==> src/rtl/local_flit_injector_if.sv <==
// local_flit_injector_if: NoC flit format plus the tile/router-facing signal bundle of the local injector.
package noc_params;
  localparam int DEST_ADDR_SIZE_X = 4;
  localparam int DEST_ADDR_SIZE_Y = 4;
  localparam int FLIT_DATA_SIZE = 16;
  localparam int VC_SIZE = 1;
  localparam int HEAD_PAYLOAD_SIZE = FLIT_DATA_SIZE - DEST_ADDR_SIZE_X - DEST_ADDR_SIZE_Y;
  typedef enum logic [1:0] {HEAD, BODY, TAIL, HEADTAIL} flit_label_t;
  typedef struct packed {
    logic [DEST_ADDR_SIZE_X-1:0] x_dest;
    logic [DEST_ADDR_SIZE_Y-1:0] y_dest;
    logic [HEAD_PAYLOAD_SIZE-1:0] head_pl;
  } head_data_t;
  typedef union packed {
    head_data_t head_data;
    logic [FLIT_DATA_SIZE-1:0] bt_pl;
  } flit_data_t;
  typedef struct packed {
    flit_label_t flit_label;
    logic [VC_SIZE-1:0] vc_id;
    flit_data_t data;
  } flit_t;
endpackage

interface local_flit_injector_if #(parameter int VC_NUM = 2, parameter int LEN_W = 5);
  import noc_params::*;
  logic pkt_valid_i;
  logic pkt_ready_o;
  logic [DEST_ADDR_SIZE_X-1:0] pkt_dest_x_i;
  logic [DEST_ADDR_SIZE_Y-1:0] pkt_dest_y_i;
  logic [LEN_W-1:0] pkt_len_i;
  logic pl_valid_i;
  logic pl_ready_o;
  logic [FLIT_DATA_SIZE-1:0] pl_data_i;
  flit_t data_o;
  logic valid_flit_o;
  logic [VC_NUM-1:0] on_off_i;
  logic [VC_NUM-1:0] is_allocatable_i;
  logic [15:0] pkts_sent_o;
  logic err_len_o;
  modport master (
    output pkt_valid_i, pkt_dest_x_i, pkt_dest_y_i, pkt_len_i, pl_valid_i, pl_data_i,
           on_off_i, is_allocatable_i,
    input pkt_ready_o, pl_ready_o, data_o, valid_flit_o, pkts_sent_o, err_len_o
  );
  modport slave (
    input pkt_valid_i, pkt_dest_x_i, pkt_dest_y_i, pkt_len_i, pl_valid_i, pl_data_i,
          on_off_i, is_allocatable_i,
    output pkt_ready_o, pl_ready_o, data_o, valid_flit_o, pkts_sent_o, err_len_o
  );
endinterface

==> src/rtl/local_flit_injector.sv <==
// local_flit_injector: segments tile packets into HEAD/BODY/TAIL flits on a round-robin claimed VC under on_off backpressure.
module local_flit_injector #(
  parameter int VC_NUM = 2,
  parameter int MAX_PKT_LEN = 16,
  localparam int LEN_W = $clog2(MAX_PKT_LEN + 1)
) (
  input logic clk,
  input logic rst,
  local_flit_injector_if.slave bus
);
  import noc_params::*;
  typedef enum logic [1:0] {IDLE, VC_SEL, SEND} state_t;
  state_t state, state_d;
  logic [DEST_ADDR_SIZE_X-1:0] dest_x;
  logic [DEST_ADDR_SIZE_Y-1:0] dest_y;
  logic [LEN_W-1:0] len, remaining;
  logic [VC_SIZE-1:0] cur_vc, rr_ptr, grant_vc, rr_next;
  logic [VC_SIZE:0] sum;
  logic [2*VC_NUM-1:0] dbl;
  logic [VC_NUM-1:0] rot;
  logic grant, issue, first;
  flit_t flit;
  assign bus.pkt_ready_o = state == IDLE && !rst;
  assign issue = state == SEND && bus.pl_valid_i && bus.on_off_i[cur_vc];
  assign bus.pl_ready_o = issue;
  assign first = remaining == len;
  // rotate so bit 0 is the VC at rr_ptr; the lowest set bit of rot wins
  always_comb begin
    dbl = {bus.is_allocatable_i, bus.is_allocatable_i} >> rr_ptr;
    rot = dbl[VC_NUM-1:0];
    grant = 1'b0;
    sum = '0;
    for (int i = VC_NUM - 1; i >= 0; i--)
      if (rot[i]) begin
        grant = 1'b1;
        sum = {1'b0, rr_ptr} + (VC_SIZE + 1)'(i);
      end
    grant_vc = sum >= (VC_SIZE + 1)'(VC_NUM) ? VC_SIZE'(sum - (VC_SIZE + 1)'(VC_NUM)) : VC_SIZE'(sum);
    rr_next = grant_vc == VC_SIZE'(VC_NUM - 1) ? '0 : grant_vc + 1'b1;
  end
  always_comb begin
    flit.flit_label = first ? (len == LEN_W'(1) ? HEADTAIL : HEAD)
                            : (remaining == LEN_W'(1) ? TAIL : BODY);
    flit.vc_id = cur_vc;
    flit.data = first ? flit_data_t'({dest_x, dest_y, bus.pl_data_i[HEAD_PAYLOAD_SIZE-1:0]})
                      : flit_data_t'(bus.pl_data_i);
  end
  always_comb begin
    state_d = state;
    case (state)
      IDLE: state_d = bus.pkt_valid_i && bus.pkt_len_i != '0 ? VC_SEL : IDLE;
      VC_SEL: state_d = grant ? SEND : VC_SEL;
      SEND: state_d = issue && remaining == LEN_W'(1) ? IDLE : SEND;
      default: state_d = IDLE;
    endcase
  end
  always_ff @(posedge clk or posedge rst)
    if (rst) state <= IDLE;
    else state <= state_d;
  always_ff @(posedge clk or posedge rst)
    if (rst) begin
      dest_x <= '0;
      dest_y <= '0;
      len <= '0;
      remaining <= '0;
      cur_vc <= '0;
      rr_ptr <= '0;
      bus.data_o <= '0;
      bus.valid_flit_o <= 1'b0;
      bus.pkts_sent_o <= '0;
      bus.err_len_o <= 1'b0;
    end else begin
      bus.err_len_o <= state == IDLE && bus.pkt_valid_i && bus.pkt_len_i == '0;
      bus.valid_flit_o <= issue;
      if (state == IDLE && bus.pkt_valid_i) begin
        dest_x <= bus.pkt_dest_x_i;
        dest_y <= bus.pkt_dest_y_i;
        len <= bus.pkt_len_i;
        remaining <= bus.pkt_len_i;
      end
      if (state == VC_SEL && grant) begin
        cur_vc <= grant_vc;
        rr_ptr <= rr_next;
      end
      if (issue) begin
        bus.data_o <= flit;
        remaining <= remaining - 1'b1;
        if (remaining == LEN_W'(1)) bus.pkts_sent_o <= bus.pkts_sent_o + 1'b1;
      end
    end
endmodule
==> src/flat_wrapper.sv <==
// flat-port wrapper written by rule: the top's interface ports become plain ports
module local_flit_injector_flat import noc_params::*;
#(
  parameter int VC_NUM = 2,
  parameter int MAX_PKT_LEN = 16,
  localparam int LEN_W = $clog2(MAX_PKT_LEN + 1)
)
  (clk, rst, bus_pkt_valid_i, bus_pkt_dest_x_i, bus_pkt_dest_y_i, bus_pkt_len_i, bus_pl_valid_i, bus_pl_data_i, bus_on_off_i, bus_is_allocatable_i, bus_pkt_ready_o, bus_pl_ready_o, bus_data_o, bus_valid_flit_o, bus_pkts_sent_o, bus_err_len_o);
  local_flit_injector_if #(.VC_NUM(VC_NUM)) bus_i ();
  input logic clk;
  input logic rst;
  input wire logic [$bits(bus_i.pkt_valid_i)-1:0] bus_pkt_valid_i;
  input wire logic [$bits(bus_i.pkt_dest_x_i)-1:0] bus_pkt_dest_x_i;
  input wire logic [$bits(bus_i.pkt_dest_y_i)-1:0] bus_pkt_dest_y_i;
  input wire logic [$bits(bus_i.pkt_len_i)-1:0] bus_pkt_len_i;
  input wire logic [$bits(bus_i.pl_valid_i)-1:0] bus_pl_valid_i;
  input wire logic [$bits(bus_i.pl_data_i)-1:0] bus_pl_data_i;
  input wire logic [$bits(bus_i.on_off_i)-1:0] bus_on_off_i;
  input wire logic [$bits(bus_i.is_allocatable_i)-1:0] bus_is_allocatable_i;
  output wire logic [$bits(bus_i.pkt_ready_o)-1:0] bus_pkt_ready_o;
  output wire logic [$bits(bus_i.pl_ready_o)-1:0] bus_pl_ready_o;
  output wire logic [$bits(bus_i.data_o)-1:0] bus_data_o;
  output wire logic [$bits(bus_i.valid_flit_o)-1:0] bus_valid_flit_o;
  output wire logic [$bits(bus_i.pkts_sent_o)-1:0] bus_pkts_sent_o;
  output wire logic [$bits(bus_i.err_len_o)-1:0] bus_err_len_o;
  assign bus_i.pkt_valid_i = bus_pkt_valid_i;
  assign bus_i.pkt_dest_x_i = bus_pkt_dest_x_i;
  assign bus_i.pkt_dest_y_i = bus_pkt_dest_y_i;
  assign bus_i.pkt_len_i = bus_pkt_len_i;
  assign bus_i.pl_valid_i = bus_pl_valid_i;
  assign bus_i.pl_data_i = bus_pl_data_i;
  assign bus_i.on_off_i = bus_on_off_i;
  assign bus_i.is_allocatable_i = bus_is_allocatable_i;
  assign bus_pkt_ready_o = bus_i.pkt_ready_o;
  assign bus_pl_ready_o = bus_i.pl_ready_o;
  assign bus_data_o = bus_i.data_o;
  assign bus_valid_flit_o = bus_i.valid_flit_o;
  assign bus_pkts_sent_o = bus_i.pkts_sent_o;
  assign bus_err_len_o = bus_i.err_len_o;
  local_flit_injector #(.VC_NUM(VC_NUM), .MAX_PKT_LEN(MAX_PKT_LEN)) u_core (.clk(clk), .rst(rst), .bus(bus_i));
endmodule
==> config.mk <==
export PLATFORM = asap7
export DESIGN_NAME = local_flit_injector_flat
export DESIGN_NICKNAME = d
export VERILOG_FILES = /design/src/rtl/local_flit_injector_if.sv /design/src/rtl/local_flit_injector.sv /design/src/flat_wrapper.sv
export SDC_FILE = /design/constraint.sdc
export NUM_CORES = 1
export LEC_CHECK = 0
export ABC_AREA = 1
export BUFFER_PORTS_ARGS = -buffer_cell BUFx4_ASAP7_75t_R
export CAP_MARGIN = 20
export CORE_MARGIN = 1.2
export CORE_UTILIZATION = 52
export CORNER = WC
export CTS_BUF_LIST = BUFx8_ASAP7_75t_R
export CTS_CLUSTER_SIZE = 8
export DETAILED_ROUTE_END_ITERATION = 10
export PLACE_DENSITY = 0.81
export SETUP_SLACK_MARGIN = 5.0
export SYNTH_ARGS = -nofsm -noshare
export SYNTH_HDL_FRONTEND = slang
export SYNTH_SLANG_ARGS = --single-unit
export TNS_END_PERCENT = 100
==> constraint.sdc <==
# times in ps, capacitances in fF
create_clock -name clk -period 680 [get_ports clk]
set_clock_uncertainty 20 [all_clocks]
set_input_delay 136 -clock clk [delete_from_list [all_inputs] [get_ports clk]]
set_output_delay 136 -clock clk [all_outputs]
set_load 5 [all_outputs]
==> impl_metrics.yaml, run 1 <==
run:
  cap_violations: 0
synth:
  ys_seq_area_share_pct: 46.04
  synth.avg_cell_area_um2: 0.1425
  syn_area_um2: 48.58
  yosysUniqueCellTypes: 30
  synth_top_cell_by_area: "DFFASRHQNx1"
  ys_warn_count: 1
  synth_top_area_share_pct: 46.04
  synth_seq_cells: 59
  synth_area_leaders: "DFFASRHQNx1 46%, OAI21x1 7.2%, NOR2x1 5.9%, INVx1 5.5%, AO21x1 4.9%"
  synthCells: 341
clock_tree:
  htreeDepth: 3
  cts.clk_slew.worst_paths_ps: 22
  ctsHoldBuffers: 0
  clock_latency_ps: 75
  clock_path_buffers: 2
  clock_sinks: 59
  cts_buffers: 9
  cts_setup_buffers: 0
  cts_tree: "built"
  cts.repair.resized: 0
  cts-root-buf: "BUFx8"
place:
  numPortBuffers: 75
  hpwl_um: 701.1
  place_ws_ps: 104.1
  place.gp.congestion: 0.5453
  placed_area_um2: 60.13
  dp.cells: 538
final_layout:
  fillers: 490
  register_area_um2: 22.37
  multiInputGateArea_um2: 21.94
  design_area_um2: 62.24
  diodes: 0
  fin_util_pct: 68.52
  layout-drive-gt1-share_pct: 29.13
  fin_nets: 516
  syn2layout_area_growth_pct: 28.12
  finalNonFillerCells: 554
worst_setup_path:
  startpoint: "u_core.state[1]$_DFF_PP0_"
  crit_chain: "INVx2 -> AND3x1 -> NAND2x2 -> INVx2 -> BUFx4"
  cp-start-kind: "flop"
  timing_worst_setup_path_type: "flop to output port"
  crit_required_ps: 524
  cpPeakStageDelay_ps: 120
  crit_arrival_ps: 453
  crit_buf_inv: 3
  path_common_cell: "INVx2"
  crit_family: "simple AND/OR/NAND/NOR gates"
  endpoint_kind: "output port"
  critical_path.slowest_cell: "DFFASRHQNx1"
  r2r_slack_ps: 123
  r2r_start: "u_core.state[1]$_DFF_PP0_"
  crit_path_max_fanout: 17
sta:
  tns_ps: 0
  min_period_over_period_pct: 89.53
  max_freq_mhz: 1643
  finalSetupViolCount: 0
  finalMaxSlewViolations: 0
  rsz0062_at_grt: "false"
  hold_slack_ps: 70.03
  fin_crit_ps: 608.8
  hold_viol: 0
  slew_headroom_pct: 29.08
  worst_pin_slew_ps: 226.9
  fin_ws_ps: 71.21
outcome:
  status: "completed"
routing:
  drt_first_pass_iters: 2
  drt_iter0_markers: 66
  routed_wl_um: 886
  vias_per_cell: 5.986
  route.antenna.remaining_nets: 0
  wire_per_inst_um: 1.599
  vias: 3316
  remaining_drc_errors: 0
floorplanning:
  ios: 76
  core_area_um2: 90.83
  floorplan.die.height_um: 12.07
  start_util_pct: 53.48
  dieWidth_um: 12.07
  num_rows: 35
  die-area_um2: 145.6
global_routing:
  grt_usage_pct: 7.677
  grt_max_degree: 34
  grt_pass1_vias: 3220
  grt_pass1_wl_um: 1476
  grt_overflow: 0
hold_path:
  hp-class: "flop to flop"
  hold_path.startpoint: "u_core.cur_vc$_DFFE_PP0P_"
power:
  leakage_nw: 637.7
  peakVddDrop_uv: 2101
  p_per_area_nw_per_um2: 6542
  power_mw: 0.4072
[layout by cell type, fill, tap and decap left out]
cell and instances:
BUFx4 75, INVx1 61, DFFASRHQNx1 59, TIEHIx1 59, NOR2x1 33, OAI21x1 30
AO21x1 27, NAND2x1 25, AND3x1 15, AOI21x1 15, XOR2x2 14, BUFx8 9
INVx2 8, NAND3x1 7, AND2x2 7, NAND2x2 7, NOR3x1 6, INVx3 4
BUFx2 4, NOR2x2 3, INVx4 3, XNOR2x2 3, OA21x2 2, XOR2x1 1
AND5x1 1, AO32x1 1, OR3x1 1, OA211x2 1, OR5x1 1, AO22x1 1
INVx5 1
[synth_stat cells]
cell and count:
INVx1 61, OR3x1 1, AO22x1 1, OA211x2 1
XOR2x1 1, NAND2x1 25, AND2x2 7, BUFx12f 1
INVx2 8, BUFx3 1, AO21x1 27, AND3x1 15
XNOR2x2 3, AOI21x1 15, DFFASRHQNx1 59, BUFx2 7
NAND3x1 7, NOR3x1 6, OR5x1 1, NOR2x1 33
AND5x1 1, OAI21x1 30, AO32x1 1, XOR2x2 14
NOR2x2 3, OA21x2 2, NAND2x2 7, INVx4 1
TIEHIx1 1, BUFx6f 1
[power by group]
part | total [mW] | internal, mW | switching (mW)
Sequential | 0.136 | 0.115 | 0.0216
Combinational | 0.199 | 0.0838 | 0.115
Clock | 0.0717 | 0.0385 | 0.0331
Total | 0.407 | 0.237 | 0.170
[sequential cells by signal, summed over array words and instances (netlist names)]
name and count:
u_core.bus.data_o 19, u_core.bus.pkts_sent_o 16, u_core.len 5, u_core.remaining 5, u_core.dest_x 4, u_core.dest_y 4
u_core.state 2, u_core.bus.err_len_o 1, u_core.bus.valid_flit_o 1, u_core.cur_vc 1, u_core.rr_ptr 1
[logic make-up after synthesis]
| family | after synthesis | share of synthesized area [%] |
|---|---|---|
| AOI/OAI and AO/OA | 77 | 16.84 |
| buffers and inverters | 80 | 8.703 |
| xor gates and xnor gates | 18 | 5.972 |
| and+or+nand+nor | 106 | 22.36 |
| other | 1 | 0.09004 |
| DFF | 59 | 46.04 |
[routing by layer]
| metal | track usage (%) | wire length (µm) |
|---|---|---|
| M6 | 0 | 0 |
| M3 | 14.81 | 428 |
| M5 | 3.847 | 56 |
| M2 | 17.03 | 326 |
| M7 | 0 | 0 |
| M4 | 2.163 | 74 |
[layout make-up]
cell class / count / area share [%]
clock buffer: 9 / 2.530
inverter: 70 / 5.224
tie: 59 / 4.146
sequential: 59 / 35.93
multi-input combinational: 201 / 35.25
clock inverter: 7 / 0.8667
timing repair buffer: 79 / 12.77
tap: 70 / 3.279
[path summary, 6_finish.rpt]
| kind | endpoint | cells after the start |
|---|---|---|
| min in group asynchronous | u_core.bus.pkts_sent_o[15]$_DFFE_PP0P_ | 2 |
| setup reg to reg | u_core.remaining[1]$_DFFE_PP0P_ | 9 |
| setup / recovery | bus_pl_ready_o | 5 |
| hold reg to reg | u_core.cur_vc$_DFFE_PP0P_ | 1 |
| hold / removal | u_core.cur_vc$_DFFE_PP0P_ | 1 |
| max in group asynchronous | u_core.bus.data_o[13]$_DFFE_PP0P_ | 3 |
No activity file was read; power rests on OpenSTA's default activity.
==> run 2, diff against run 1 <==
Settings changed: CORE_UTILIZATION 52 to 57, PLACE_DENSITY 0.81 to 0.84.
Clock period 680 ps to 620 ps, I/O delays scaled along.
==> run 2 against run 1 <==
Against the previous run:
- sequential power up 10%
- combinational power up 11%
- routed wire length up 3.3%
- final cell count down 0.36%
- flip-flop and latch count unchanged
- clock power up 16%
- clock-buffer cell count up 2
- largest power group unchanged
==> impl_metrics.yaml, run 2 (synthesis gave the netlist of run 1 again) <==
routing:
  route.antenna.remaining_nets: 0
  drt_iter0_markers: 127
  vias_per_cell: 6.089
  vias: 3361
  routed_wl_um: 915
  wire_per_inst_um: 1.658
  drt_first_pass_iters: 2
  remaining_drc_errors: 0
global_routing:
  grt_pass1_vias: 3293
  grt_overflow: 0
  grt_usage_pct: 8.700
  grt_max_degree: 52
  grt_pass1_wl_um: 1531
floorplanning:
  ios: 76
  num_rows: 33
  dieWidth_um: 11.63
  die-area_um2: 135.3
  floorplan.die.height_um: 11.63
  core_area_um2: 81.79
  start_util_pct: 59.39
final_layout:
  design_area_um2: 62.43
  top_register: "u_core.bus.data_o"
  final_cell_mix: "75 x BUFx4, 61 x INVx1, 59 x DFFASRHQNx1, 59 x TIEHIx1, 33 x NOR2x1"
  top_regs: "u_core.bus.data_o (19), u_core.bus.pkts_sent_o (16)"
  diodes: 0
  fin_util_pct: 76.33
  register_area_um2: 22.37
  fin_nets: 518
  syn2layout_area_growth_pct: 28.51
  fillers: 404
  mostFrequentLayoutCell: "BUFx4"
  layout-drive-gt1-share_pct: 29.42
  largest_reg_flops: 19
  multiInputGateArea_um2: 21.94
  finalNonFillerCells: 552
place:
  placed_area_um2: 60.17
  place.gp.congestion: 0.5658
  dp.cells: 536
  place_ws_ps: 104.0
  hpwl_um: 721.8
  numPortBuffers: 75
clock_tree:
  cts_buffers: 9
  clock_latency_ps: 74
  cts_setup_buffers: 0
  cts.clk_slew.worst_paths_ps: 22
  clock_path_buffers: 2
  htreeDepth: 3
  cts_tree: "built"
  cts-root-buf: "BUFx8"
  cts.repair.resized: 0
  clock_sinks: 59
  ctsHoldBuffers: 0
power:
  swShare_pct: 40.78
  combPwrFrac_pct: 48.5
  p_per_area_nw_per_um2: 7254
  internal_power_mw: 0.2675
  p_seq_share_pct: 33.2
  power_mw: 0.4528
  peakVddDrop_uv: 2788
  pwr-share-clk_pct: 18.3
  power_switching_mw: 0.1847
  leakage_nw: 643.9
sta:
  slew_headroom_pct: 29.00
  fin_ws_ps: 76.64
  tns_ps: 0
  finalSetupViolCount: 0
  min_period_over_period_pct: 87.64
  worst_pin_slew_ps: 227.2
  fin_crit_ps: 543.4
  hold_viol: 0
  hold_slack_ps: 52.72
  rsz0062_at_grt: "false"
  finalMaxSlewViolations: 0
  max_freq_mhz: 1840
worst_setup_path:
  crit_chain: "INVx2 -> AND3x1 -> NAND2x2 -> INVx2 -> BUFx4"
  crit_required_ps: 476
  critical_path.slowest_cell: "DFFASRHQNx1"
  endpoint_kind: "output port"
  worstRegToRegCells: 9
  crit_arrival_ps: 399
  path_common_cell: "INVx2"
  crit_family: "flip-flops"
  cpPeakStageDelay_ps: 120
  cp-start-kind: "flop"
  worstReg2RegEnd: "u_core.remaining[1]$_DFFE_PP0P_"
  crit_path_max_fanout: 15
  r2r_start: "u_core.state[1]$_DFF_PP0_"
  r2r_slack_ps: 118
  crit_buf_inv: 3
  timing_worst_setup_path_type: "flop to output port"
outcome:
  status: "completed"
hold_path:
  hp-class: "input port to async pin"
run:
  cap_violations: 0
==> run 2: layout make-up <==
class / instances / share of cell area, %
multi-input combinational: 201 / 35.15
inverter: 70 / 5.208
clock inverter: 5 / 0.5371
sequential: 59 / 35.82
clock buffer: 11 / 3.083
tap: 66 / 3.083
tie: 59 / 4.134
timing repair buffer: 81 / 12.98
==> run 2: worst max-delay path by stage <==
stage,startpoint,end,cells past startpoint
final,u_core.state[1]$_DFF_PP0_,bus_pl_ready_o,5
after global routing,u_core.state[1]$_DFF_PP0_,bus_pl_ready_o,5
after CTS,u_core.state[1]$_DFF_PP0_,bus_pl_ready_o,5
after detailed placement,bus_on_off_i[1],u_core.remaining[2]$_DFFE_PP0P_,8
after global placement,bus_on_off_i[1],u_core.remaining[2]$_DFFE_PP0P_,8
after floorplan,rst,bus_pkt_ready_o,2
==> run 2: power by group through the flow <==
stage / combinational (mW) / clock, mW / sequential (mW)
2_1_floorplan: 0.174 / 0 / 0.148
3_3_place_gp: 0.218 / 0 / 0.151
3_5_place_dp: 0.220 / 0 / 0.152
4_1_cts: 0.221 / 0.0831 / 0.150
5_1_grt: 0.230 / 0.0863 / 0.152
6_report: 0.220 / 0.0830 / 0.150
==> run 2: metal layers <==
metal | part of all wire (%) | track usage [%] | wire (µm)
M4 | 9.0 | 2.442 | 82
M3 | 48 | 16.48 | 442
M6 | 0 | 0 | 0
M7 | 0 | 0 | 0
M2 | 36 | 19.91 | 332
M5 | 6.2 | 4.127 | 57
==> run 3, diff against run 2 <==
Settings changed: CORE_ASPECT_RATIO set to 1.5.
==> run 3 against run 2 <==
Against the previous run:
- flip-flop and latch count did not move
- clock-buffer cell count up 2
- worst hold slack gained 10 ps
- die area grew 0.68%
- worst setup slack got worse by 3.3 ps
- maximum frequency is 0.60% lower
- largest cell class unchanged
- cell area increased by 0.89%
- sequential share of layout area is 0.32 points lower
- highest routed layer unchanged
- combinational power about the same
- register-to-register slack got worse by 8 ps
==> impl_metrics.yaml, run 3 (synthesis gave the netlist of run 1 again) <==
final_layout:
  finalNonFillerCells: 567
  largest_reg_flops: 19
  top_register: "u_core.bus.data_o"
  layout-drive-gt1-share_pct: 29.07
  syn2layout_area_growth_pct: 29.65
  diodes: 0
  mostFrequentLayoutCell: "BUFx4"
  fin_nets: 517
  final_cell_mix: "75 x BUFx4, 62 x INVx1, 59 x DFFASRHQNx1, 59 x TIEHIx1, 33 x NOR2x1"
  design_area_um2: 62.99
  top_regs: "u_core.bus.data_o (19), u_core.bus.pkts_sent_o (16)"
global_routing:
  grt_max_degree: 40
  top_usage_layer: "M3"
  grt_use_m3_pct: 18.65
  grt_util_m4_pct: 2.500
  grt_pass1_vias: 3231
  grt_pass1_wl_um: 1520
  grt_usage_pct: 8.563
  grt_overflow: 0
  grtUsagem2_pct: 16.14
routing:
  vias: 3280
  wire_per_inst_um: 1.593
  vias_per_cell: 5.785
  routed_wl_um: 903
  remaining_drc_errors: 0
  route.antenna.remaining_nets: 0
  drt_iter0_markers: 55
  drt_first_pass_iters: 4
clock_tree:
  cts_tree: "built"
  clock_sinks: 59
  cts.repair.resized: 0
  clock_latency_ps: 74
  cts-root-buf: "BUFx8"
  cts_buffers: 9
  cts_setup_buffers: 0
  clock_path_buffers: 2
  cts.clk_slew.worst_paths_ps: 21
  htreeDepth: 3
  ctsHoldBuffers: 0
worst_setup_path:
  critical_path.slowest_cell: "DFFASRHQNx1"
  cp-start-kind: "flop"
  cpPeakStageDelay_ps: 113
  endpoint_kind: "output port"
  crit_required_ps: 476
  crit_arrival_ps: 403
  timing_worst_setup_path_type: "flop to output port"
  crit_family: "simple AND/OR/NAND/NOR gates"
  crit_chain: "INVx2 -> AND3x1 -> NAND2x2 -> INVx2 -> BUFx4"
  path_common_cell: "INVx2"
  crit_path_max_fanout: 10
  crit_buf_inv: 3
floorplanning:
  dieWidth_um: 9.937
  start_util_pct: 58.89
  num_rows: 41
  floorplan.die.height_um: 13.71
  die-area_um2: 136.2
  ios: 76
  core_area_um2: 82.49
sta:
  hold_viol: 0
  worst_pin_slew_ps: 178.3
  fin_ws_ps: 73.34
  slew_headroom_pct: 44.28
  fin_crit_ps: 546.7
  min_period_over_period_pct: 88.17
  tns_ps: 0
  finalSetupViolCount: 0
  rsz0062_at_grt: "false"
  finalMaxSlewViolations: 0
  max_freq_mhz: 1829
  hold_slack_ps: 62.84
place:
  hpwl_um: 739.4
  dp.cells: 551
  numPortBuffers: 75
  place_ws_ps: 84.18
  placed_area_um2: 60.57
  place.gp.congestion: 0.5524
power:
  leakage_nw: 646.0
  peakVddDrop_uv: 2298
  p_per_area_nw_per_um2: 7239
hold_path:
  hp-class: "input port to async pin"
run:
  cap_violations: 0
outcome:
  status: "completed"
==> run 3: area by class of cell <==
| type | instances | area [µm²] |
|---|---|---|
| Sequential cell | 59 | 22.37 |
| Multi-Input combinational cell | 201 | 21.94 |
| Fill cell | 425 | 19.51 |
| Timing Repair Buffer | 80 | 8.034 |
| Inverter | 70 | 3.251 |
| Tie cell | 59 | 2.581 |
| Tap cell | 82 | 2.391 |
| Clock buffer | 13 | 2.274 |
| Clock inverter | 3 | 0.1458 |
==> run 3: routing by layer <==
layer / vias to the layer above / routed length (µm)
M1: 1279 / -
M2: 1775 / 285
M3: 161 / 504
M4: 65 / 52
M5: 0 / 61
M6: 0 / 0
M7: - / 0
==> run 3: per-stage QoR <==
stage	power, mW	util (%)
2_1_floorplan	0.3223	-
3_3_place_gp	0.3684	73.42
3_5_place_dp	0.3714	73.42
4_1_cts	0.4582	76.35
5_1_grt	0.4727	76.35
6_report	0.4560	76.35
==> run 3: where the power goes <==
part	total (mW)	switching (mW)	leakage, nW	internal (mW)
registers	0.150	0.0242	133	0.126
clock network	0.0868	0.0308	44.3	0.0560
logic	0.219	0.126	469	0.0921
==> run 3: path summary, 6_finish.rpt <==
path                            slack [ps]                               endpoint                 startpoint  depth (start not counted)
worst max-delay path                    73                         bus_pl_ready_o  u_core.state[1]$_DFF_PP0_                          5
worst min-delay path                    63       u_core.bus.data_o[9]$_DFFE_PP0P_                        rst                          2
worst max register to register         110        u_core.remaining[1]$_DFFE_PP0P_  u_core.state[1]$_DFF_PP0_                          9
worst min register to register          71              u_core.cur_vc$_DFFE_PP0P_  u_core.cur_vc$_DFFE_PP0P_                          1
max in group asynchronous              361  u_core.bus.pkts_sent_o[0]$_DFFE_PP0P_                        rst                          3
min in group clk                        70       u_core.bus.data_o[9]$_DFFE_PP0P_           bus_pl_data_i[9]                          3
==> run 3: worst register-to-register path, stage by stage, from the launching register on <==
cell and delay, ps:
DFFASRHQNx1 113, INVx2 28, AND3x1 84, NAND2x2 38, INVx2 20, BUFx2 82, NAND2x1 37, INVx1 23
OAI21x1 17, NAND2x1 18
